$ cat src/rtl/ps2_rx_frame_pkg.sv
// Shared PS/2 receive definitions: FSM state encoding, frame geometry,
// the break code seen by the display stage, and a counter-width helper.
package ps2_pkg;

    typedef enum logic [3:0] {
        IDLE   = 4'b0001,
        DATA   = 4'b0010,
        PARITY = 4'b0100,
        STOP   = 4'b1000
    } ps2_state_t;

    localparam int PS2_FRAME_BITS = 11;
    localparam int PS2_DATA_BITS  = 8;

    localparam logic [7:0] PS2_BREAK_CODE = 8'hF0;

    // Bits needed for a counter that must hold values 0..n-1 (at least 1).
    function automatic int ps2_cnt_w(input int n);
        return (n <= 2) ? 1 : $clog2(n);
    endfunction

endpackage

$ cat src/rtl/ps2_rx_frame_if.sv
// Receiver-to-display bundle: received byte, its strobe, error pulses and
// the running byte count. The receiver drives it, the display stage reads it.
interface ps2_rx_frame_if;
    import ps2_pkg::*;

    logic [PS2_DATA_BITS-1:0] ps2dis_data;
    logic                     ps2dis_recFlag;
    logic                     parity_err;
    logic                     frame_err;
    logic [7:0]               rx_count;

    modport master (
        output ps2dis_data, ps2dis_recFlag, parity_err, frame_err, rx_count
    );

    modport slave (
        input ps2dis_data, ps2dis_recFlag, parity_err, frame_err, rx_count
    );

endinterface

$ cat src/rtl/ps2_rx_frame_sync_filter.sv
// Brings the asynchronous PS/2 lines into the clk domain, removes short
// glitches from the clock line and produces a one-cycle pulse on each
// falling edge of the cleaned clock, alongside the synchronised data bit.
module ps2_sync_filter
    import ps2_pkg::*;
#(
    parameter int SYNC_STAGES = 2,
    parameter int FILTER_LEN  = 4
) (
    input  logic clk,
    input  logic rst,
    input  logic ps2_clk_i,
    input  logic ps2_data_i,
    output logic sample_evt_o,
    output logic data_s_o
);

    localparam int             FW       = ps2_cnt_w(FILTER_LEN);
    localparam logic [FW-1:0]  FLT_LAST = FW'(FILTER_LEN - 1);

    logic [SYNC_STAGES-1:0] clk_sync_q;
    logic [SYNC_STAGES-1:0] data_sync_q;
    logic                   clk_filt_q;
    logic                   clk_filt_prev_q;
    logic [FW-1:0]          flt_cnt_q;
    logic                   clk_s;

    assign clk_s = clk_sync_q[SYNC_STAGES-1];

    // Synchroniser chains; reset to the idle-high bus level.
    always_ff @(posedge clk) begin
        if (rst) begin
            clk_sync_q  <= '1;
            data_sync_q <= '1;
        end else begin
            clk_sync_q  <= {clk_sync_q[SYNC_STAGES-2:0], ps2_clk_i};
            data_sync_q <= {data_sync_q[SYNC_STAGES-2:0], ps2_data_i};
        end
    end

    // Filtered clock follows the synchronised clock only after FILTER_LEN
    // consecutive samples disagree with it; any agreeing sample restarts the run.
    always_ff @(posedge clk) begin
        if (rst) begin
            clk_filt_q      <= 1'b1;
            clk_filt_prev_q <= 1'b1;
            flt_cnt_q       <= '0;
        end else begin
            clk_filt_prev_q <= clk_filt_q;
            if (clk_s == clk_filt_q) begin
                flt_cnt_q <= '0;
            end else if (flt_cnt_q == FLT_LAST) begin
                clk_filt_q <= clk_s;
                flt_cnt_q  <= '0;
            end else begin
                flt_cnt_q <= flt_cnt_q + FW'(1);
            end
        end
    end

    assign sample_evt_o = clk_filt_prev_q & ~clk_filt_q;
    assign data_s_o     = data_sync_q[SYNC_STAGES-1];

endmodule

$ cat src/rtl/ps2_rx_frame.sv
// PS/2 device-to-host frame receiver. Deserialises start/8 data/odd parity/
// stop frames and hands valid bytes to the display stage with a one-cycle
// strobe; bad or stalled frames are dropped with an error pulse.
module ps2_rx_frame
    import ps2_pkg::*;
#(
    parameter int SYNC_STAGES    = 2,
    parameter int FILTER_LEN     = 4,
    parameter int TIMEOUT_CYCLES = 50000
) (
    input  logic           clk,
    input  logic           rst,
    input  logic           ps2_clk,
    input  logic           ps2_data,
    ps2_rx_frame_if.master dis
);

    localparam int              TMO_W    = ps2_cnt_w(TIMEOUT_CYCLES);
    localparam logic [TMO_W-1:0] TMO_LAST = TMO_W'(TIMEOUT_CYCLES - 1);

    logic                       sample_evt;
    logic                       data_s;

    ps2_state_t                 state_q;
    logic [PS2_DATA_BITS-1:0]   shift_q;
    logic [2:0]                 bitcnt_q;
    logic                       par_q;
    logic [TMO_W-1:0]           tmo_q;
    logic                       ok_q;
    logic                       perr_q;
    logic                       ferr_q;

    logic [PS2_DATA_BITS-1:0]   data_q;
    logic                       rec_q;
    logic                       perr_out_q;
    logic                       ferr_out_q;
    logic [7:0]                 cnt_q;

    ps2_sync_filter #(
        .SYNC_STAGES (SYNC_STAGES),
        .FILTER_LEN  (FILTER_LEN)
    ) u_sync_filter (
        .clk          (clk),
        .rst          (rst),
        .ps2_clk_i    (ps2_clk),
        .ps2_data_i   (ps2_data),
        .sample_evt_o (sample_evt),
        .data_s_o     (data_s)
    );

    // Frame FSM plus stall timer. Verdicts (ok/parity/frame) are registered
    // here and turned into outputs by the next stage. A sample event in the
    // same cycle as the timer expiring takes priority over the timeout.
    always_ff @(posedge clk) begin
        if (rst) begin
            state_q  <= IDLE;
            shift_q  <= '0;
            bitcnt_q <= '0;
            par_q    <= 1'b0;
            tmo_q    <= '0;
            ok_q     <= 1'b0;
            perr_q   <= 1'b0;
            ferr_q   <= 1'b0;
        end else begin
            ok_q   <= 1'b0;
            perr_q <= 1'b0;
            ferr_q <= 1'b0;

            if (sample_evt || state_q == IDLE) tmo_q <= '0;
            else                               tmo_q <= tmo_q + TMO_W'(1);

            if (sample_evt) begin
                case (state_q)
                    IDLE: begin
                        // A high level here is a spurious start: ignore it.
                        if (!data_s) begin
                            state_q  <= DATA;
                            bitcnt_q <= '0;
                        end
                    end
                    DATA: begin
                        shift_q[bitcnt_q] <= data_s;
                        bitcnt_q          <= bitcnt_q + 3'd1;
                        if (bitcnt_q == 3'd7) state_q <= PARITY;
                    end
                    PARITY: begin
                        par_q   <= data_s;
                        state_q <= STOP;
                    end
                    STOP: begin
                        state_q <= IDLE;
                        if (!data_s)                 ferr_q <= 1'b1;
                        else if (^shift_q ^ par_q)   ok_q   <= 1'b1;
                        else                         perr_q <= 1'b1;
                    end
                    default: state_q <= IDLE;
                endcase
            end else if (state_q != IDLE && tmo_q == TMO_LAST) begin
                state_q  <= IDLE;
                bitcnt_q <= '0;
                ferr_q   <= 1'b1;
            end
        end
    end

    // Output stage: publishes the verdict one cycle later. shift_q is stable
    // here because the next data bit is at least two sample events away.
    always_ff @(posedge clk) begin
        if (rst) begin
            data_q     <= '0;
            rec_q      <= 1'b0;
            perr_out_q <= 1'b0;
            ferr_out_q <= 1'b0;
            cnt_q      <= '0;
        end else begin
            rec_q      <= ok_q;
            perr_out_q <= perr_q;
            ferr_out_q <= ferr_q;
            if (ok_q) begin
                data_q <= shift_q;
                cnt_q  <= cnt_q + 8'd1;
            end
        end
    end

    assign dis.ps2dis_data    = data_q;
    assign dis.ps2dis_recFlag = rec_q;
    assign dis.parity_err     = perr_out_q;
    assign dis.frame_err      = ferr_out_q;
    assign dis.rx_count       = cnt_q;

endmodule

$ cat src/flat_wrapper.sv
// flat-port wrapper written by rule: the top's interface ports become plain ports
module ps2_rx_frame_flat import ps2_pkg::*;
#(
    parameter int SYNC_STAGES    = 2,
    parameter int FILTER_LEN     = 4,
    parameter int TIMEOUT_CYCLES = 50000
)
  (clk, rst, ps2_clk, ps2_data, dis_ps2dis_data, dis_ps2dis_recFlag, dis_parity_err, dis_frame_err, dis_rx_count);
  ps2_rx_frame_if dis_i ();
  input  logic clk;
  input  logic rst;
  input  logic ps2_clk;
  input  logic ps2_data;
  output wire logic [$bits(dis_i.ps2dis_data)-1:0] dis_ps2dis_data;
  output wire logic [$bits(dis_i.ps2dis_recFlag)-1:0] dis_ps2dis_recFlag;
  output wire logic [$bits(dis_i.parity_err)-1:0] dis_parity_err;
  output wire logic [$bits(dis_i.frame_err)-1:0] dis_frame_err;
  output wire logic [$bits(dis_i.rx_count)-1:0] dis_rx_count;
  assign dis_ps2dis_data = dis_i.ps2dis_data;
  assign dis_ps2dis_recFlag = dis_i.ps2dis_recFlag;
  assign dis_parity_err = dis_i.parity_err;
  assign dis_frame_err = dis_i.frame_err;
  assign dis_rx_count = dis_i.rx_count;
  ps2_rx_frame #(.SYNC_STAGES(SYNC_STAGES), .FILTER_LEN(FILTER_LEN), .TIMEOUT_CYCLES(TIMEOUT_CYCLES)) u_core (.clk(clk), .rst(rst), .ps2_clk(ps2_clk), .ps2_data(ps2_data), .dis(dis_i));
endmodule
$ cat config.mk
export PLATFORM = asap7
export DESIGN_NAME = ps2_rx_frame_flat
export DESIGN_NICKNAME = d
export VERILOG_FILES = /design/src/rtl/ps2_rx_frame_pkg.sv /design/src/rtl/ps2_rx_frame_if.sv /design/src/rtl/ps2_rx_frame_sync_filter.sv /design/src/rtl/ps2_rx_frame.sv /design/src/flat_wrapper.sv
export SDC_FILE = /design/constraint.sdc
export NUM_CORES = 1
export LEC_CHECK = 0
export ABC_CLOCK_PERIOD_IN_PS = 614
export BUFFER_PORTS_ARGS = -buffer_cell BUFx4_ASAP7_75t_R
export CAP_MARGIN = 0
export CORE_UTILIZATION = 40
export CORNER = TC
export CTS_CLUSTER_SIZE = 25
export DETAILED_ROUTE_END_ITERATION = 8
export PLACE_DENSITY = 0.66
export RECOVER_POWER = 25
export SYNTH_ARGS = -nofsm -noshare
export SYNTH_HDL_FRONTEND = slang
export SYNTH_HIERARCHICAL = 1
export SYNTH_MINIMUM_KEEP_SIZE = 0
export SYNTH_SLANG_ARGS = --single-unit
$ cat constraint.sdc
# times in ps, capacitances in fF
create_clock -name clk -period 614 [get_ports clk]
set_input_delay 61.4 -clock clk [delete_from_list [all_inputs] [get_ports clk]]
set_output_delay 61.4 -clock clk [all_outputs]
set_load 2 [all_outputs]
==> flow_summary_export.csv, run 1 <==
group,metric,value,unit
yosys,syn_nets,305,
placement,hpwl,401,µm
timing,rsz0062_at_grt,"no",
final_layout,areaGrowthSynthToFinish,12.1,%
grt,grt_pass1_wl,961,µm
clock_tree,cts_resized,0,
clock_tree,clk_pin_slew,31,ps
timing,period_needed,326,ps
grt,grt_start_max_net_pins,32,
worst_hold_path,hold_path.class,"primary input to flop",
detailed_routing,drc,0,
power_and_ir_drop,vdd_ir_drop_max,1200,µV
floorplanning,ios,23,
power_and_ir_drop,cellPowerDensity,4450,nW/µm²
timing,finalCritPeriodShare,53.2,%
setup_path,cp_max_fo,8,
yosys,synthAdderAreaFrac,0,%
clock_tree,cts_setup_buffers,0,
yosys,synth-xor-area-share,6.48,%
final_layout,fin_cells,398,
yosys,synth_top_cell_area_share,45.2,%
clock_tree,cts_tree,"built",
final_layout,nNetsFinal,325,
floorplanning,die_area,144,µm²
yosys,syn_area,40.0,µm²
setup_path,arrival,376,ps
clock_tree,clock_path_buffers,2,
floorplanning,fp.dieW,12.0,µm
floorplanning,die_h,12.0,µm
yosys,synth_comb_area_leader,"simple AND/OR/NAND/NOR gates",
timing,final_hold_viol_count,0,
clock_tree,worstSkewPairLatency,62,ps
floorplanning,start_util,41.5,%
yosys,synth_top_cell_by_area,"DFFHQNx1",
final_layout,drive_gt1_share,29.8,%
detailed_routing,wl_per_cell,1.40,µm
detailed_routing,num_vias,2430,
flow_run,max_cap_viol_count,0,
clock_tree,ctsHoldBuffers,0,
power_and_ir_drop,p_leak,43.1,nW
yosys,synthCells,301,
detailed_routing,drt_iter0_markers,26,
yosys,async_flop_share,0,%
placement,globalplace.congestion,0.512,
grt,grt_pass1_vias,2321,
timing,fin_skew,6.02,ps
clock_tree,root_buffer,"BUFx2",
setup_path,endpoint_kind,"flop",
timing,drv_slew,0,
yosys,syn_area_per_cell,0.133,µm²
placement,placed_cells_incl_taps,382,
setup_path,crit_required,664,ps
floorplanning,rows,36,
yosys,netlist_top_cells_area,"DFFHQNx1 (45%), NAND2x1 (8.3%), INVx1 (4.7%)",
grt,grt-ovfl-total,0,
setup_path,crit_type,"flop to flop",
outcome,status,"completed",
detailed_routing,final_antenna_net_count,0,
yosys,synth_seq_cells,62,
timing,setup_tns,0,ps
detailed_routing,vias_per_cell,6.11,
floorplanning,coreArea,96.6,µm²
yosys,synth-compound-area-share,11.4,%
yosys,ys_warn_count,34,
detailed_routing,dr.pass1.iters,2,
timing,fin_ws,288,ps
timing,tightestPinTransition,201,ps
yosys,synthSimpleGateAreaFrac,29.9,%
final_layout,antenna_cells,0,
clock_tree,cts_buffers,9,
placement,portBuffers,22,
grt,grtUsageTotal,4.93,%
clock_tree,cts_num_sinks,62,
yosys,yosysSeqAreaShare,45.2,%
setup_path,cp-start-kind,"flop",
yosys,synth_ff_type,"DFFHQNx1",
detailed_routing,routed_wl,558,µm
clock_tree,cts_max_level,3,
placement,dpl_worst_slack,288,ps
timing,slew_headroom,37.1,%
timing,clock.fmax,3.06,GHz
yosys,yosysUniqueCellTypes,31,
timing,setup_viol,0,
## Yosys cell counts (3+ instances only)
library cell / number
INVx1: 43
OR4x1: 10
XOR2x2: 3
NOR2x1: 7
AO21x1: 4
AND4x1: 5
OR3x1: 14
OA211x2: 15
AND2x2: 9
OR5x1: 5
NAND2x1: 38
OR2x2: 11
OA21x2: 5
BUFx2: 12
XNOR2x2: 11
AND3x1: 21
DFFHQNx1: 62
OAI21x1: 8
## per-layer routing
metal | wire [µm] | global-route usage [%] | vias to the layer above
M4 | 30 | 1.74 | 19
M1 | - | - | 1036
M3 | 265 | 9.20 | 85
M5 | 16 | 2.08 | 0
M7 | 0 | 0 | -
M6 | 0 | 0 | 0
M2 | 246 | 11.2 | 1290
## metrics by stage
| step | hold slack (ps) | instance area, µm² | power [mW] | util, % |
|---|---|---|---|---|
| 2_1_floorplan | 45.7 | 40.0 | 0.127 | - |
| 6_report | 25.6 | 44.9 | 0.200 | 46.5 |
| 3_5_place_dp | 46.4 | 43.4 | 0.128 | 45.0 |
| 4_1_cts | 22.6 | 44.9 | 0.201 | 46.5 |
| 3_3_place_gp | 46.0 | 43.4 | 0.128 | 45.0 |
| 5_1_grt | 19.2 | 44.9 | 0.205 | 46.5 |
## cells by family after synthesis
family / after synthesis
buffers and inverters: 56
XOR/XNOR: 16
flip-flops: 62
AND/OR/NAND/NOR: 128
AO/OA/AOI/OAI: 39
## power by group
| part | switching (mW) | leakage [nW] | internal [mW] | total (mW) |
|---|---|---|---|---|
| clock | 0.0416 | 1.65 | 0.0356 | 0.0771 |
| sequential | 0.000270 | 13.5 | 0.119 | 0.119 |
| combinational | 0.00239 | 27.9 | 0.000912 | 0.00333 |
## placed cells by master, fill, tap and decap left out, types with 3 or more instances in the layout
master / n
AND4x1: 5
OR3x1: 14
BUFx4: 21
NAND2x1: 38
OR4x1: 10
AO21x1: 4
OA211x2: 15
AND3x1: 21
XNOR2x2: 11
OA21x2: 5
OR5x1: 5
INVx1: 43
NOR2x1: 7
AND2x2: 9
DFFHQNx1: 62
OR2x2: 11
OAI21x1: 8
XOR2x2: 3
BUFx2: 12
## cell type report
type	instances	area (µm²)
clock inverter	2	0.146
clock buffer	14	1.33
tap	72	2.10
sequential	62	18.1
timing repair buffer	22	2.22
inverter	43	1.88
multi-input combinational	183	19.1
fill	504	51.7
## critical path, cell delays in order (launching register included)
cell and delay (ps):
DFFHQNx1 71, OR5x1 71, OR4x1 60, OR5x1 57
XOR2x2 38, AND2x4 18
## final timing paths
path / startpoint / to / slack [ps] / depth (start not counted)
setup / recovery: u_core/tmo_q[0]$_SDFF_PP0_ / u_core/tmo_q[15]$_SDFF_PP0_ / 288 / 5
hold / removal: ps2_clk / u_core/u_sync_filter/clk_sync_q[0]$_SDFF_PP1_ / 26 / 2
setup reg to reg: u_core/tmo_q[0]$_SDFF_PP0_ / u_core/tmo_q[15]$_SDFF_PP0_ / 288 / 5
hold reg to reg: u_core/perr_q$_SDFF_PP0_ / u_core/dis.parity_err$_SDFF_PP0_ / 45 / 1
## flip-flops by register name, summed over array words and instances, names as in the netlist, 2 cells and up
name,cells
u_core/tmo_q,16
u_core/u_sync_filter/flt_cnt_q,2
u_core/dis.ps2dis_data,8
u_core/dis.rx_count,8
u_core/state_q,4
u_core/u_sync_filter/data_sync_q,2
u_core/u_sync_filter/clk_sync_q,2
u_core/bitcnt_q,3
u_core/shift_q,8
(Power assumes the default switching activity.)
==> run 2: changes to the inputs <==
ABC_CLOCK_PERIOD_IN_PS = 275   (was 614)
PLACE_DENSITY = 0.68   (was 0.66)
clock period = 275 ps   (was 614 ps; I/O delays follow)
==> flow_summary_export.csv, run 2 (same netlist as run 1, synthesis figures left out) <==
group,metric,value,unit
detailed_routing,vias_per_cell,5.88,
placement,dpl_worst_slack,5.09,ps
floorplanning,rows,36,
detailed_routing,wl_per_cell,1.36,µm
clock_tree,clk_pin_slew,31,ps
final_layout,nFillCells,492,
clock_tree,cts_tree,"built",
power_and_ir_drop,p_leak,49.1,nW
grt,grt_pass1_vias,2289,
final_layout,fin_area,47.9,µm²
grt,grt_start_max_net_pins,22,
final_layout,largest_register_ffs,16,
final_layout,final_cell_mix,"DFFHQNx1 (62), INVx1 (43), NAND2x1 (38), BUFx4 (22), BUFx3 (21)",
setup_path,crit_path_frequent_cell,"OR4x1",
power_and_ir_drop,cellPowerDensity,10100,nW/µm²
floorplanning,fp.dieW,12.0,µm
outcome,status,"completed",
detailed_routing,drc,0,
power_and_ir_drop,finalPower,483,µW
timing,finalCritPeriodShare,97.8,%
clock_tree,worstSkewPairLatency,63,ps
final_layout,top_register,"u_core/tmo_q",
setup_path,endpoint_kind,"flop",
setup_path,crit_required,324,ps
detailed_routing,dr.pass1.iters,3,
setup_path,arrival,318,ps
timing,setup_viol,0,
detailed_routing,final_antenna_net_count,0,
floorplanning,die_area,144,µm²
timing,fin_ws,6.12,ps
timing,slew_headroom,62.2,%
clock_tree,cts_max_level,3,
timing,clock.fmax,3.72,GHz
setup_path,crit_type,"flop to flop",
final_layout,antenna_cells,0,
timing,tightestPinTransition,121,ps
placement,placed_cell_area,45.7,µm²
final_layout,layout.cells.most_common,"DFFHQNx1",
final_layout,areaGrowthSynthToFinish,19.6,%
setup_path,cp_max_fo,5,
grt,grt-ovfl-total,0,
timing,drv_slew,0,
power_and_ir_drop,vdd_ir_drop_max,3630,µV
detailed_routing,drt_iter0_markers,29,
timing,final_hold_viol_count,0,
clock_tree,cts_num_sinks,62,
setup_path,path_cells,"OR5x1 -> OR4x1 -> BUFx3 -> OR4x1 -> NAND2x1 -> AND3x1",
clock_tree,clock_path_buffers,2,
placement,portBuffers,22,
clock_tree,root_buffer,"BUFx2",
placement,globalplace.congestion,0.506,
detailed_routing,num_vias,2494,
final_layout,drive_gt1_share,35.8,%
flow_run,max_cap_viol_count,0,
setup_path,cp-start-kind,"flop",
grt,grt_pass1_wl,998,µm
floorplanning,die_h,12.0,µm
setup_path,max_stage_delay,59,ps
timing,fin_skew,5.85,ps
clock_tree,cts_buffers,9,
setup_path,critical_path_buf_inv_count,1,
worst_hold_path,hold_path.class,"primary input to flop",
timing,period_needed,269,ps
final_layout,nNetsFinal,351,
floorplanning,ios,23,
setup_path,critPathTopFamily,"simple AND/OR/NAND/NOR gates",
floorplanning,coreArea,96.6,µm²
timing,rsz0062_at_grt,"yes",
detailed_routing,routed_wl,576,µm
grt,grtUsageTotal,5.17,%
setup_path,critPathSlowestCell,"DFFHQNx1",
floorplanning,start_util,41.5,%
placement,hpwl,411,µm
-- run 2: final cells by class --
cell class                 instances  area, µm²  area share [%]
clock buffer                      13       1.57            3.29
timing repair buffer              48       4.45            9.29
sequential                        62       18.1            37.8
multi-input combinational        183       19.5            40.8
tap                               72       2.10            4.39
inverter                          43       1.88            3.93
clock inverter                     3      0.248           0.518
-- run 2: metrics by stage --
stage / instances / TNS, ps / utilization (%) / hold WS [ps]
6_report: 424 / 0 / 49.6 / 7.48
4_1_cts: 423 / 0 / 49.4 / 5.22
3_3_place_gp: 404 / 0 / 47.3 / 45.8
3_5_place_dp: 404 / 0 / 47.3 / 46.3
2_1_floorplan: 301 / -58.0 / - / 35.4
5_1_grt: 424 / -2.06 / 49.6 / 0.450
-- run 2: metal layers --
metal | track usage, % | vias up | wire length [µm]
M2 | 11.8 | 1313 | 255
M1 | - | 1088 | -
M6 | 0 | 0 | 0
M7 | 0 | - | 0
M4 | 2.50 | 11 | 34
M3 | 9.72 | 82 | 276
M5 | 1.32 | 0 | 9
-- run 2: final timing paths --
kind / slack (ps) / from / endpoint / cells after the start
max: 6 / u_core/tmo_q[0]$_SDFF_PP0_ / u_core/tmo_q[14]$_SDFF_PP0_ / 6
min: 7 / ps2_clk / u_core/u_sync_filter/clk_sync_q[0]$_SDFF_PP1_ / 3
max reg2reg: 6 / u_core/tmo_q[0]$_SDFF_PP0_ / u_core/tmo_q[14]$_SDFF_PP0_ / 6
min reg2reg: 41 / u_core/u_sync_filter/data_sync_q[0]$_SDFF_PP1_ / u_core/u_sync_filter/data_sync_q[1]$_SDFF_PP1_ / 1
-- run 2: where the power goes --
part	total [mW]	switching, mW	internal [mW]
combinational	0.00919	0.00570	0.00346
clock	0.209	0.101	0.108
sequential	0.266	0.000592	0.265
-- run 2: repair_timing --
action                                 in CTS  in global routing
resized for setup                           0                  1
setup buffers                               0                  1
hold buffers                                3                  0
setup endpoints to repair                   0                  5
endpoints found under the hold margin       8                  0
-- run 2: worst min-delay path: cells and delay by family --
family,cells,cell delay [ps]
buffers and inverters,2,38
and+or+nand+nor,1,22
